File: src/rtl/i2c_cfg_seq_pkg.sv
// Shared types and codec table constants for the I2C configuration sequencer.
// A board variant changes only the register/data constants below.
package i2c_cfg_seq_pkg;

  localparam int WORD_W = 24;

  localparam logic [7:0] CODEC_SLAVE_ADDR = 8'h34;

  localparam logic [7:0] REG_LLIN   = 8'h00;
  localparam logic [7:0] REG_RLIN   = 8'h02;
  localparam logic [7:0] REG_LHP    = 8'h04;
  localparam logic [7:0] REG_RHP    = 8'h06;
  localparam logic [7:0] REG_APATH  = 8'h08;
  localparam logic [7:0] REG_DPATH  = 8'h0A;
  localparam logic [7:0] REG_PWR    = 8'h0C;
  localparam logic [7:0] REG_IFACE  = 8'h0E;
  localparam logic [7:0] REG_ACTIVE = 8'h12;
  localparam logic [7:0] REG_RESET  = 8'h1E;

  localparam logic [7:0] DAT_RESET  = 8'h00;
  localparam logic [7:0] DAT_PWR    = 8'h10;
  localparam logic [7:0] DAT_LIN    = 8'h17;
  localparam logic [7:0] DAT_HP     = 8'h79;
  localparam logic [7:0] DAT_APATH  = 8'h12;
  localparam logic [7:0] DAT_DPATH  = 8'h00;
  localparam logic [7:0] DAT_IFACE  = 8'h02;
  localparam logic [7:0] DAT_ACTIVE = 8'h01;

  typedef enum logic [2:0] {
    IDLE,
    LOAD,
    XFER,
    GAP,
    CHECK,
    DONE,
    FAIL
  } state_e;

  function automatic logic [WORD_W-1:0] cfg_word(input logic [7:0] reg_addr,
                                                 input logic [7:0] reg_data);
    return {CODEC_SLAVE_ADDR, reg_addr, reg_data};
  endfunction

endpackage

File: src/rtl/i2c_cfg_rom.sv
// Combinational codec configuration table: index -> {slave, reg, data}.
// Entries at or beyond NUM_WORDS read as zero.
module i2c_cfg_rom
  import i2c_cfg_seq_pkg::*;
#(
  parameter int NUM_WORDS = 10
) (
  input  logic [5:0]        idx_i,
  output logic [WORD_W-1:0] word_o
);

  always_comb begin
    word_o = '0;
    if (int'(idx_i) < NUM_WORDS) begin
      case (idx_i)
        6'd0:    word_o = cfg_word(REG_RESET,  DAT_RESET);
        6'd1:    word_o = cfg_word(REG_PWR,    DAT_PWR);
        6'd2:    word_o = cfg_word(REG_LLIN,   DAT_LIN);
        6'd3:    word_o = cfg_word(REG_RLIN,   DAT_LIN);
        6'd4:    word_o = cfg_word(REG_LHP,    DAT_HP);
        6'd5:    word_o = cfg_word(REG_RHP,    DAT_HP);
        6'd6:    word_o = cfg_word(REG_APATH,  DAT_APATH);
        6'd7:    word_o = cfg_word(REG_DPATH,  DAT_DPATH);
        6'd8:    word_o = cfg_word(REG_IFACE,  DAT_IFACE);
        6'd9:    word_o = cfg_word(REG_ACTIVE, DAT_ACTIVE);
        default: word_o = '0;
      endcase
    end
  end

endmodule

File: src/rtl/i2c_cfg_seq.sv
// Walks the codec table through the I2C engine one word at a time, retrying
// NACKed words and leaving a bus-free gap between transactions.
module i2c_cfg_seq
  import i2c_cfg_seq_pkg::*;
#(
  parameter int NUM_WORDS  = 10,
  parameter int MAX_RETRY  = 3,
  parameter int GAP_CYCLES = 4,
  parameter int AUTO_START = 1
) (
  input  logic              clk,
  input  logic              rst,
  input  logic              start,
  output logic [WORD_W-1:0] i2c_data,
  output logic              i2c_go,
  input  logic              i2c_done,
  input  logic              i2c_ack,
  output logic              busy,
  output logic              cfg_done,
  output logic              cfg_err,
  output logic [5:0]        word_idx,
  output logic [3:0]        retry_cnt
);

  localparam logic [5:0] LAST_IDX  = 6'(NUM_WORDS - 1);
  localparam logic [3:0] RETRY_MAX = 4'(MAX_RETRY);
  localparam logic [7:0] GAP_LAST  = 8'(GAP_CYCLES - 1);

  state_e     state_q;
  logic       busy_q;
  logic       done_q;
  logic       err_q;
  logic [5:0] word_idx_q;
  logic [3:0] retry_q;
  logic       armed_q;
  logic       nack_q;
  logic [7:0] gap_q;
  logic       start_run_d;

  // IDLE is only ever entered through reset, so AUTO_START launches exactly once.
  always_comb begin
    start_run_d = 1'b0;
    case (state_q)
      IDLE:       start_run_d = start || (AUTO_START != 0);
      DONE, FAIL: start_run_d = start;
      default:    start_run_d = 1'b0;
    endcase
  end

  always_ff @(posedge clk or posedge rst) begin
    if (rst) begin
      state_q    <= IDLE;
      busy_q     <= 1'b0;
      done_q     <= 1'b0;
      err_q      <= 1'b0;
      word_idx_q <= '0;
      retry_q    <= '0;
      armed_q    <= 1'b0;
      nack_q     <= 1'b0;
      gap_q      <= '0;
    end else if (start_run_d) begin
      state_q    <= LOAD;
      busy_q     <= 1'b1;
      done_q     <= 1'b0;
      err_q      <= 1'b0;
      word_idx_q <= '0;
      retry_q    <= '0;
    end else begin
      case (state_q)
        LOAD: begin
          armed_q <= 1'b0;
          state_q <= XFER;
        end
        // done is only trusted once it has been seen low during this transfer
        XFER: begin
          if (armed_q && i2c_done) begin
            nack_q  <= i2c_ack;
            gap_q   <= '0;
            state_q <= GAP;
          end else if (!i2c_done) begin
            armed_q <= 1'b1;
          end
        end
        GAP: begin
          if (gap_q == GAP_LAST) begin
            gap_q   <= '0;
            state_q <= CHECK;
          end else begin
            gap_q <= gap_q + 8'd1;
          end
        end
        CHECK: begin
          if (!nack_q) begin
            if (word_idx_q == LAST_IDX) begin
              done_q  <= 1'b1;
              busy_q  <= 1'b0;
              state_q <= DONE;
            end else begin
              word_idx_q <= word_idx_q + 6'd1;
              retry_q    <= '0;
              armed_q    <= 1'b0;
              state_q    <= XFER;
            end
          end else if (retry_q < RETRY_MAX) begin
            retry_q <= retry_q + 4'd1;
            armed_q <= 1'b0;
            state_q <= XFER;
          end else begin
            err_q   <= 1'b1;
            busy_q  <= 1'b0;
            state_q <= FAIL;
          end
        end
        IDLE, DONE, FAIL: ;
        default: state_q <= IDLE;
      endcase
    end
  end

  // go must drop in the completion cycle itself, or the engine restarts from state 0.
  assign i2c_go    = (state_q == XFER) && !(armed_q && i2c_done);
  assign busy      = busy_q;
  assign cfg_done  = done_q;
  assign cfg_err   = err_q;
  assign word_idx  = word_idx_q;
  assign retry_cnt = retry_q;

  i2c_cfg_rom #(
    .NUM_WORDS(NUM_WORDS)
  ) u_rom (
    .idx_i (word_idx_q),
    .word_o(i2c_data)
  );

endmodule

File: config.mk
export PLATFORM = ihp-sg13g2
export DESIGN_NAME = i2c_cfg_seq
export DESIGN_NICKNAME = d
export VERILOG_FILES = /design/src/rtl/i2c_cfg_seq_pkg.sv /design/src/rtl/i2c_cfg_rom.sv /design/src/rtl/i2c_cfg_seq.sv
export SDC_FILE = /design/constraint.sdc
export NUM_CORES = 1
export LEC_CHECK = 0
export BUFFER_PORTS_ARGS = -buffer_cell sg13g2_buf_2
export CAP_MARGIN = 25
export CORE_UTILIZATION = 59
export CTS_CLUSTER_SIZE = 8
export DETAILED_ROUTE_END_ITERATION = 10
export GPL_ROUTABILITY_DRIVEN = 0
export PLACE_DENSITY = 0.89
export SYNTH_ARGS = -nofsm -noshare
export SYNTH_HDL_FRONTEND = slang
export SYNTH_SLANG_ARGS = --single-unit
File: constraint.sdc
create_clock -name clk -period 2.25 [get_ports clk]
set_input_delay 0.675 -clock clk [delete_from_list [all_inputs] [get_ports clk]]
set_output_delay 0.675 -clock clk [all_outputs]
set_load 0.005 [all_outputs]
* Yosys cells after proc, flatten, opt, wreduce, memory -nomap -nowiden *
Memories as Yosys holds them, arrays and structs flattened.
Cells that the tools add are included.

storage, ports and cells
  bits in registers = 26
  ROM bits = 224
  bits of input ports = 5
  output and inout bits = 38
  word-level logic and storage cells = 101
  memories kept = 1

memories
  memory            words  width  read ports  clocked after memory_dff  write ports  line               source
  (name not given)  16     14     1           0                         0            i2c_cfg_rom.sv:15  case (idx_i)

operators by class
  add/subtract/negate cells = 3
  $lt $le $gt $ge = 2
  equal/unequal tests = 22
  mux-type cells = 41
  bitwise logic cells = 1
  reductions and logical operators = 22

operators by type and width
  kind                   number
  $mux W24               2
  $mux W6                4
  $reduce_and A3 Y1      8
  $mux W4                5
  $mux W1                18
  $mux W3                6
  $mux W8                2
  $pmux W8 S2            1
  $ne A3 B3 Y1 const B   5
  $pmux W3 S5            1
  $ne A2 B2 Y1 const B   5
  $eq A3 B3 Y1 const B   3
  $add A8 B1 Y8 const B  1
  $eq A8 B2 Y1 const B   1
  $reduce_bool A2 Y1     4
  $add A6 B1 Y6 const B  1
  $eq A3 B2 Y1 const B   2
  $eq A6 B4 Y1 const B   1
  $lt A6 B4 Y1 const B   1
  $reduce_and A6 Y1      1
  $reduce_bool A3 Y1     2
  $add A4 B1 Y4 const B  1
  $lt A4 B2 Y1 const B   1
  $ne A2 B1 Y1 const B   2
  other kinds (12)       13

* Depth between registers and ports, before layout *
Gate-level depths: netlist (run 1).

  word-level depth = 5
  gate-level depth with buffers = 7
  gate-level depth less buffers = 5

* By module *
Synthesis (run 1) repeated with hierarchy kept, for this count alone.

second synthesis, totals
  cells, all modules = 216
  area, all modules = 3140.7 sq um

modules (own cells, without submodules)
  module       instances  cells each  area each (sq um)  seq. area each (sq um)
  i2c_cfg_seq  1          165         2590.9             1273.7
  i2c_cfg_rom  1          51          549.7              0.0

* Worst setup path before layout (run 1) *
OpenSTA, ideal clock, no wires.

  path type = input to output
  from = input port i2c_done
  to = output port i2c_go
  arrival time = 0.802 ns
  data required time = 1.575 ns
  path slack = 0.773 ns
  cell stages on the path = 2
  path buffers = 0
  cells stage by stage = nand2_1 -> and2_1

on the way
  cells in the longest elaborated chain, start to end = 3

ends and longest elaborated chain
  element              line                source
  start, declared      i2c_cfg_seq.sv:16   input logic i2c_done,
  $logic_and A1 B1 Y1  i2c_cfg_seq.sv:121  assign i2c_go = (state_q == XFER) && !(armed_q && i2c_done);
  $logic_not A1 Y1     i2c_cfg_seq.sv:121
  $logic_and A1 B1 Y1  i2c_cfg_seq.sv:121
  end, declared        i2c_cfg_seq.sv:15   output logic i2c_go,

Every way passes these cells.

* Worst setup path after layout (run 1) *
  from = register word_idx_q[2] (netlist: word_idx[2])
  to = output port i2c_data[0]

on the way
  cells in the longest elaborated chain, start to end = 3
  elaborated cells between the ends (all ways) = 4
  classes of those cells = 1 x order compare; 2 x mux; 1 x memory

ends and longest elaborated chain
  element                 line               source
  start, declared         i2c_cfg_seq.sv:33  logic [5:0] word_idx_q;
  start signal, assigned  i2c_cfg_seq.sv:99  word_idx_q <= word_idx_q + 6'd1;
  $mem_v2 Z16 W14         n/a
  $mux W24                i2c_cfg_rom.sv:15
  $mux W24 *              i2c_cfg_rom.sv:14  if (int'(idx_i) < NUM_WORDS) begin
  end, declared           i2c_cfg_seq.sv:14  output logic [WORD_W-1:0] i2c_data,

Mark *: on every way between the ends. The rest lies on a longest branch, timed or not.

==> results.json, run 1 <==
{
  "power.internal_uw": 1050,
  "dp_cells": 243,
  "slew_violations": 0,
  "routed_wl_um": 5120,
  "io_pins": 43,
  "clkPwrFrac_pct": 12.2,
  "syn_area_sq_mm": 0.00296,
  "cts_resized": 0,
  "p_comb_share_pct": 32.8,
  "arrival_ps": 1110,
  "cts.path.max_buffers": 2,
  "fin_util_pct": 69.4,
  "final-hold-violation-count": 0,
  "finalSetupViolations": 0,
  "cts_sinks": 26,
  "grt_use_total_pct": 6.73,
  "synth.avg_cell_area_sq_um": 14.0,
  "drc": 0,
  "dr_total_vias": 1415,
  "cts-buffers-inserted": 5,
  "synth_ff_type": "dfrbpq_1",
  "fin_tns_setup_ps": 0,
  "grt_overflow": 0,
  "cp.required_ps": 1570,
  "root_buffer": "buf_4",
  "hold_buffers": 0,
  "clk_latency_ps": 190,
  "yosysUniqueCellTypes": 31,
  "tightest_slew_ps": 325,
  "mostFrequentLayoutCell": "buf_2",
  "min_period_ps": 1780,
  "cts_setup_buffers": 0,
  "netlist_instances": 212,
  "maxSlewHeadroom_pct": 87.1,
  "drt_iter0_drc": 57,
  "critPathCapture": "i2c_data[0]",
  "grt_antenna_before_repair": 0,
  "tapCellCount": 0,
  "crit_fanout": 8,
  "status": "finished, final reports clean",
  "start_kind": "register",
  "fmax_ghz": 0.561,
  "worst_r2r_endpoint": "state_q[2]",
  "drt-wirelength-per-cell_um": 20.5,
  "crit_type": "reg -> out",
  "crit_path_end_kind": "output pin",
  "die_h_um": 106,
  "power_switching_uw": 436,
  "synth_top_area_share_pct": 43.1,
  "fin_cells": 250,
  "power_frac_seq_pct": 55.1,
  "h-tree-depth": 2,
  "antenna_cells": 0,
  "ys_seq_area_share_pct": 43.1,
  "skew_ps": 5.13,
  "start_util_pct": 62.0,
  "dp_hpwl_um": 4120,
  "reg2reg_from": "state_q[2]",
  "rsz0062_at_grt": "false",
  "swShare_pct": 29.3,
  "drv_fanout": 0,
  "holdCritPathClass": "reg -> reg",
  "grt_pass1_wl_um": 8320,
  "fin_hold_ws_ps": 291,
  "placement.io_buffers": 32,
  "die_width_um": 106,
  "vias_per_cell": 5.66,
  "ir_drop_uv": 2870,
  "area_delta_synth_final_pct": 12.0,
  "path_clk_slew_ps": 40,
  "yosysWarningCount": 1,
  "crit_start": "word_idx[2]",
  "detail-route-antenna-nets": 0,
  "cts_tree": "done",
  "layout-drive-gt1-share_pct": 15.6,
  "fin_crit_sh_pct": 79.2,
  "drv_cap": 0,
  "row_count": 18,
  "final_cell_mix": "buf_2, dfrbpq_1, nor2_1",
  "ff2ff_path_depth": 7,
  "die_area_sq_mm": 0.0112,
  "firstDrtPassIters": 4,
  "p_per_area_mw_per_mm2": 450,
  "synthTopCellsByArea": "dfrbpq_1, nor2_1, o21ai_1",
  "core_sq_mm": 0.00477,
  "grt_max_degree": 9,
  "p_leak_uw": 0.106,
  "regToRegSetupSlack_ps": 900,
  "synth_area_leader_cell": "dfrbpq_1",
  "final_nets": 255,
  "grt_pass1_vias": 1395,
  "synth_seq_cells": 26
}
==> synthesized netlist by cell type, drive strengths merged, types with 4 or more instances <==
cell type  instances
dfrbpq            26
buf               25
nor2              25
o21ai             19
a21oi             15
inv               13
and2              11
nand2             11
nor3              11
nand3              8
nor2b              7
or2                6
xnor2              5
nand2b             4
nand4              4
==> kinds of logic (layout without fill, tap and decap cells) <==
family	Yosys count	count (layout)	synth area share (%)
buffers and inverters	38	67	8.96
muxes	3	3	1.84
xor gates and xnor gates	8	8	3.93
other	1	10	0.245
AOI/OAI and AO/OA	40	40	13.1
DFF	26	26	43.1
and+or+nand+nor	96	96	28.9
==> power groups by stage <==
stage                     clock, uW  sequential (uW)  combinational [uW]
after detailed placement          0              829                 485
after CTS                       189              820                 488
after global placement            0              827                 472
final                           181              820                 488
after floorplan                   0              810                 378
after global routing            209              831                 550
==> how the worst min path moves through the flow <==
stage	to	slack, ps	start	cells past startpoint
after CTS	cfg_err	290	cfg_err	2
after floorplan	cfg_err	270	cfg_err	2
after global placement	retry_cnt[2]	280	retry_cnt[2]	1
after detailed placement	cfg_err	280	cfg_err	2
after global routing	retry_cnt[3]	310	retry_cnt[3]	1
final	retry_cnt[3]	290	retry_cnt[3]	1
==> through the flow <==
stage	worst slack, ps	instance area [sq um]	total power, uW
2_1_floorplan	773	3020	1190
3_3_place_gp	615	3230	1300
3_5_place_dp	608	3230	1310
4_1_cts	459	3310	1500
5_1_grt	340	3310	1590
6_report	469	3310	1490
==> flip-flops by register name, indices dropped and copies added, names as in the netlist <==
| signal | flops |
|---|---|
| state_q | 3 |
| word_idx | 6 |
| nack_q | 1 |
| cfg_err | 1 |
| retry_cnt | 4 |
| armed_q | 1 |
| cfg_done | 1 |
| busy | 1 |
| gap_q | 8 |
==> critical path, cell delays in order, from the launching register on <==
cell and delay [ps]:
dfrbpq_1 210, buf_1 160, inv_1 110, nor2_1 110, nor2_1 60, o21ai_1 80
nor2b_1 110, buf_2 80
==> metal layers <==
layer   vias to the layer above  track usage [%]  share of wire (%)  wire length (um)
Metal1                      785                -                  -                 -
Metal3                       17             10.1                 41              2120
Metal2                      613             17.7                 57              2920
Metal4                        0                0                1.5                79
Metal5                        -                0                  0                 0
==> cell type report <==
| type | instances | area [sq um] |
|---|---|---|
| multi-input combinational | 147 | 1410 |
| clock buffer | 5 | 72.6 |
| clock inverter | 2 | 10.9 |
| inverter | 13 | 70.8 |
| sequential | 26 | 1270 |
| timing repair buffer | 47 | 399 |
| fill | 240 | 1460 |
| tie | 10 | 72.6 |
No activity file was read; power rests on OpenSTA's default activity.
==> run 2, diff against run 1 <==
--- a/config.mk
+++ b/config.mk
@@ -7,11 +7,11 @@
 export LEC_CHECK = 0
 export BUFFER_PORTS_ARGS = -buffer_cell sg13g2_buf_2
 export CAP_MARGIN = 25
-export CORE_UTILIZATION = 59
+export CORE_UTILIZATION = 49
 export CTS_CLUSTER_SIZE = 8
 export DETAILED_ROUTE_END_ITERATION = 10
 export GPL_ROUTABILITY_DRIVEN = 0
-export PLACE_DENSITY = 0.89
+export PLACE_DENSITY = 0.79
 export SYNTH_ARGS = -nofsm -noshare
 export SYNTH_HDL_FRONTEND = slang
 export SYNTH_SLANG_ARGS = --single-unit
==> constraint.sdc (replaced) <==
create_clock -name clk -period 1.62 [get_ports clk]
set_input_delay 0.486 -clock clk [delete_from_list [all_inputs] [get_ports clk]]
set_output_delay 0.486 -clock clk [all_outputs]
set_load 0.005 [all_outputs]
==> run 2 against run 1 <==
Net effect:
- wire length grew 1.1%
- die area increased by 13%
- sequential share of layout area fell by 0.40 points
- clock power grew 39%
- flip-flop and latch count did not move
- critical path depth fell by 2
- first-iteration DRC count decreased by 8.8%
- sequential power up 40%
- worst hold slack improved by 2.2 ps
- cell area rose by 1.0%
- worst setup slack got worse by 330 ps
- critical path type unchanged
- critical endpoint is now i2c_data[4]
- highest routed layer unchanged
==> results.json, run 2 (same netlist as run 1, synthesis figures left out) <==
{
  "mostFrequentLayoutCell": "buf_2",
  "max_stage_delay_ps": 270,
  "row_count": 20,
  "start_kind": "register",
  "holdCritPathClass": "reg -> reg",
  "grt_pass1_vias": 1484,
  "reg2reg_from": "gap_q[5]",
  "top_register": "gap_q",
  "cts.path.max_buffers": 2,
  "cts_sinks": 26,
  "ir_drop_uv": 4410,
  "drc": 0,
  "dp_hpwl_um": 4160,
  "tightest_slew_ps": 339,
  "fin_tns_setup_ps": 0,
  "cts_tree": "done",
  "fmax_ghz": 0.677,
  "final_nets": 259,
  "regToRegSetupSlack_ps": 330,
  "h-tree-depth": 2,
  "maxSlewHeadroom_pct": 86.5,
  "placed_area_sq_mm": 0.00326,
  "wl_metal2_um": 2800,
  "dr_total_vias": 1441,
  "final_cell_mix": "buf_2, dfrbpq_1, nor2_1",
  "hp-start": "retry_cnt[3]",
  "grt_antenna_before_repair": 0,
  "slew_violations": 0,
  "cts-buffers-inserted": 5,
  "design_area_sq_mm": 0.00335,
  "crit_start": "word_idx[1]",
  "crit_type": "reg -> out",
  "grt_overflow": 0,
  "metal4_length_um": 78,
  "routed_wl_um": 5180,
  "crit_family": "flip-flops",
  "top_layer": "Metal4",
  "layout-drive-gt1-share_pct": 16.1,
  "fin_crit_sh_pct": 91.2,
  "path_cells": "buf_1, or2_1, o21ai_1, nor3_1, buf_2",
  "p_per_area_mw_per_mm2": 617,
  "nFillCells": 335,
  "clk_latency_ps": 190,
  "root_buffer": "buf_4",
  "die_width_um": 113,
  "drt_iter0_drc": 52,
  "area_delta_synth_final_pct": 13.1,
  "die_h_um": 113,
  "start_util_pct": 50.6,
  "cp_slowest_cell": "dfrbpq_1",
  "io_pins": 43,
  "core_sq_mm": 0.00584,
  "grt_max_degree": 9,
  "final-hold-violation-count": 0,
  "detail-route-antenna-nets": 0,
  "finalSetupViolations": 0,
  "drt-wirelength-per-cell_um": 20.4,
  "grt_pass1_wl_um": 8450,
  "rsz0062_at_grt": "false",
  "antenna_cells": 0,
  "path_clk_slew_ps": 50,
  "arrival_ps": 990,
  "min_period_ps": 1480,
  "firstDrtPassIters": 4,
  "routed-wl-metal3_um": 2300,
  "status": "finished, final reports clean",
  "largest_reg_flops": 8,
  "crit_fanout": 8,
  "cp.required_ps": 1130,
  "cts_setup_buffers": 0,
  "tapCellCount": 0,
  "skew_ps": 1.47,
  "drv_fanout": 0,
  "placement.io_buffers": 32,
  "drv_cap": 0,
  "grt_use_total_pct": 5.84,
  "vias_per_cell": 5.67,
  "crit_path_end_kind": "output pin",
  "critical_path_buf_inv_count": 2,
  "die_area_sq_mm": 0.0127,
  "p_leak_uw": 0.168
}
-- run 2: worst register-to-register path, stage by stage (launching register included) --
cell	delay (ps)
dfrbpq_1	230
nor4_2	190
nand4_1	190
a221oi_1	330
nor2b_1	170
o21ai_1	70
-- run 2: layout make-up --
type	count	area, sq um	share of cell area [%]
clock inverters	2	10.9	0.325
flip-flops and latches	26	1270	38.1
tie cells	10	72.6	2.17
inverters	13	70.8	2.11
multi-input cells	147	1420	42.3
repair buffers	51	430	12.9
clock buffers	5	72.6	2.17
-- run 2: final timing paths --
kind                           endpoint  cells after the start
max                         i2c_data[4]                      5
min                        retry_cnt[3]                      1
max reg2reg                  state_q[2]                      5
min reg2reg                retry_cnt[3]                      1
max in group asynchronous  retry_cnt[3]                      3
min in group asynchronous      gap_q[6]                      2
-- run 2: repair_timing --
action / 4_1_cts / 5_1_grt
setup endpoints to repair: 0 / 1
resized for setup: 0 / 1
hold buffers: 0 / 0
-- run 2: power by group --
group / total (uW) / switching, uW / internal (uW)
combinational: 665 / 366 / 299
clock: 251 / 133 / 118
sequential: 1150 / 95.9 / 1050
-- run 2: through the flow --
stage	setup WS, ps	util [%]	cells	total power (uW)	hold WS [ps]
final	143	57.3	254	2060	294
after global routing	16.4	57.3	254	2210	315
after CTS	109	57.2	254	2080	298
after detailed placement	250	55.8	247	1830	286
after global placement	285	55.8	247	1820	275
after floorplan	399	-	221	1650	269
-- run 2: metal layers --
metal / vias to the layer above / track usage [%]
Metal1: 793 / -
Metal2: 633 / 14.7
Metal5: - / 0
Metal3: 15 / 9.32
Metal4: 0 / 0
==> run 3, diff against run 2 <==
--- a/config.mk
+++ b/config.mk
@@ -7,11 +7,12 @@
 export LEC_CHECK = 0
 export BUFFER_PORTS_ARGS = -buffer_cell sg13g2_buf_2
 export CAP_MARGIN = 25
-export CORE_UTILIZATION = 49
+export CORE_ASPECT_RATIO = 1.75
+export CORE_UTILIZATION = 40
 export CTS_CLUSTER_SIZE = 8
 export DETAILED_ROUTE_END_ITERATION = 10
 export GPL_ROUTABILITY_DRIVEN = 0
-export PLACE_DENSITY = 0.79
+export PLACE_DENSITY = 0.67
 export SYNTH_ARGS = -nofsm -noshare
 export SYNTH_HDL_FRONTEND = slang
 export SYNTH_SLANG_ARGS = --single-unit
==> run 3 against run 2 <==
Net effect:
- combinational power increased by 6.5%
- flip-flop and latch count is the same
- clock power up 3%
- cell area down 0.11%
- power rose by 1.9%
- worst hold slack worse by 8.8 ps
- critical path type unchanged
- largest cell class unchanged
==> results.json, run 3 (same netlist as run 1, synthesis figures left out) <==
{
  "status": "finished, final reports clean",
  "p_leak_uw": 0.241,
  "grt_antenna_before_repair": 0,
  "antenna_cells": 0,
  "dr_total_vias": 1444,
  "routed-wl-metal3_um": 2170,
  "holdCritPathClass": "reg -> reg",
  "cts_sinks": 26,
  "vias_per_cell": 5.69,
  "finalSetupViolations": 0,
  "final-hold-violation-count": 0,
  "area_delta_synth_final_pct": 13.0,
  "ir_drop_uv": 6110,
  "nFillCells": 451,
  "core_sq_mm": 0.00705,
  "rsz0062_at_grt": "false",
  "grt_pass1_vias": 1522,
  "grt_use_total_pct": 5.57,
  "fin_crit_sh_pct": 93.9,
  "drt-wirelength-per-cell_um": 22.3,
  "crit_type": "reg -> out",
  "clk_latency_ps": 200,
  "dp_hpwl_um": 4570,
  "grt_pass1_wl_um": 9200,
  "design_area_sq_mm": 0.00334,
  "p_per_area_mw_per_mm2": 630,
  "placement.io_buffers": 32,
  "final_nets": 259,
  "drt_iter0_drc": 72,
  "row_count": 29,
  "io_pins": 43,
  "firstDrtPassIters": 4,
  "start_util_pct": 41.9,
  "maxSlewHeadroom_pct": 87.8,
  "min_period_ps": 1520,
  "metal4_length_um": 44,
  "die_width_um": 100,
  "grt_max_degree": 9,
  "mostFrequentLayoutCell": "buf_2",
  "drc": 0,
  "slew_violations": 0,
  "fin_tns_setup_ps": 0,
  "fmax_ghz": 0.657,
  "cts-buffers-inserted": 5,
  "cts_tree": "done",
  "top_register": "gap_q",
  "grt_overflow": 0,
  "cp.required_ps": 1130,
  "tapCellCount": 0,
  "tightest_slew_ps": 307,
  "wl_metal2_um": 3460,
  "root_buffer": "buf_4",
  "drv_cap": 0,
  "routed_wl_um": 5670,
  "die_h_um": 149,
  "final_cell_mix": "buf_2, dfrbpq_1, nor2_1",
  "crit_fanout": 8,
  "start_kind": "register",
  "placed_area_sq_mm": 0.00326,
  "die_area_sq_mm": 0.0149,
  "drv_fanout": 0,
  "layout-drive-gt1-share_pct": 15.7,
  "h-tree-depth": 2,
  "largest_reg_flops": 8,
  "arrival_ps": 1040,
  "path_clk_slew_ps": 40,
  "cts.path.max_buffers": 2,
  "detail-route-antenna-nets": 0,
  "crit_path_end_kind": "output pin",
  "skew_ps": 8.27
}
## run 3: worst max-delay path, cell delays in order, from the launching register on
cell and delay, ps:
dfrbpq_1 260, nand2_1 180, nor2_1 90, nor2_1 50, o21ai_1 80, nor2b_1 110, buf_2 90
## run 3: area by class of cell
cell class / instances / area (sq um) / share of cell area [%]
clock buffers: 5 / 72.6 / 2.17
clock inverters: 2 / 10.9 / 0.326
inverters: 13 / 70.8 / 2.12
multi-input cells: 147 / 1410 / 42.2
flip-flops and latches: 26 / 1270 / 38.1
tie cells: 10 / 72.6 / 2.17
repair buffers: 51 / 430 / 12.9
## run 3: final timing paths
| kind | depth (start not counted) | from | endpoint | slack [ps] |
|---|---|---|---|---|
| min reg2reg | 1 | retry_cnt[2] | retry_cnt[2] | 280 |
| max in group asynchronous | 3 | rst | cfg_err | 690 |
| min in group asynchronous | 2 | rst | nack_q | 630 |
| min | 1 | retry_cnt[2] | retry_cnt[2] | 280 |
| max | 6 | word_idx[3] | i2c_data[0] | 100 |
| max reg2reg | 8 | state_q[0] | retry_cnt[2] | 320 |
## run 3: per-stage QoR
step / hold slack (ps) / instances / util [%] / power (uW) / setup WS (ps)
4_1_cts: 290 / 254 / 47.4 / 2110 / 107
2_1_floorplan: 269 / 221 / - / 1650 / 399
3_5_place_dp: 275 / 247 / 46.2 / 1850 / 243
6_report: 285 / 254 / 47.4 / 2100 / 98.4
3_3_place_gp: 275 / 247 / 46.2 / 1850 / 254
5_1_grt: 309 / 254 / 47.4 / 2240 / 0.598
## run 3: per-layer routing
metal | track usage (%) | up-vias | part of all wire (%)
Metal4 | 0.0639 | 0 | 0.78
Metal3 | 7.67 | 11 | 38
Metal1 | - | 800 | -
Metal2 | 15.3 | 633 | 61
Metal5 | 0 | - | 0
## run 3: repair_timing
item | CTS | global route
setup buffers | 0 | 0
gates resized for setup | 0 | 1
endpoints found under the setup margin | 0 | 1
hold buffers | 0 | 0
## run 3: where the power goes
group	internal [uW]	switching (uW)
registers	1050	84.5
logic	308	401
clock network	118	141
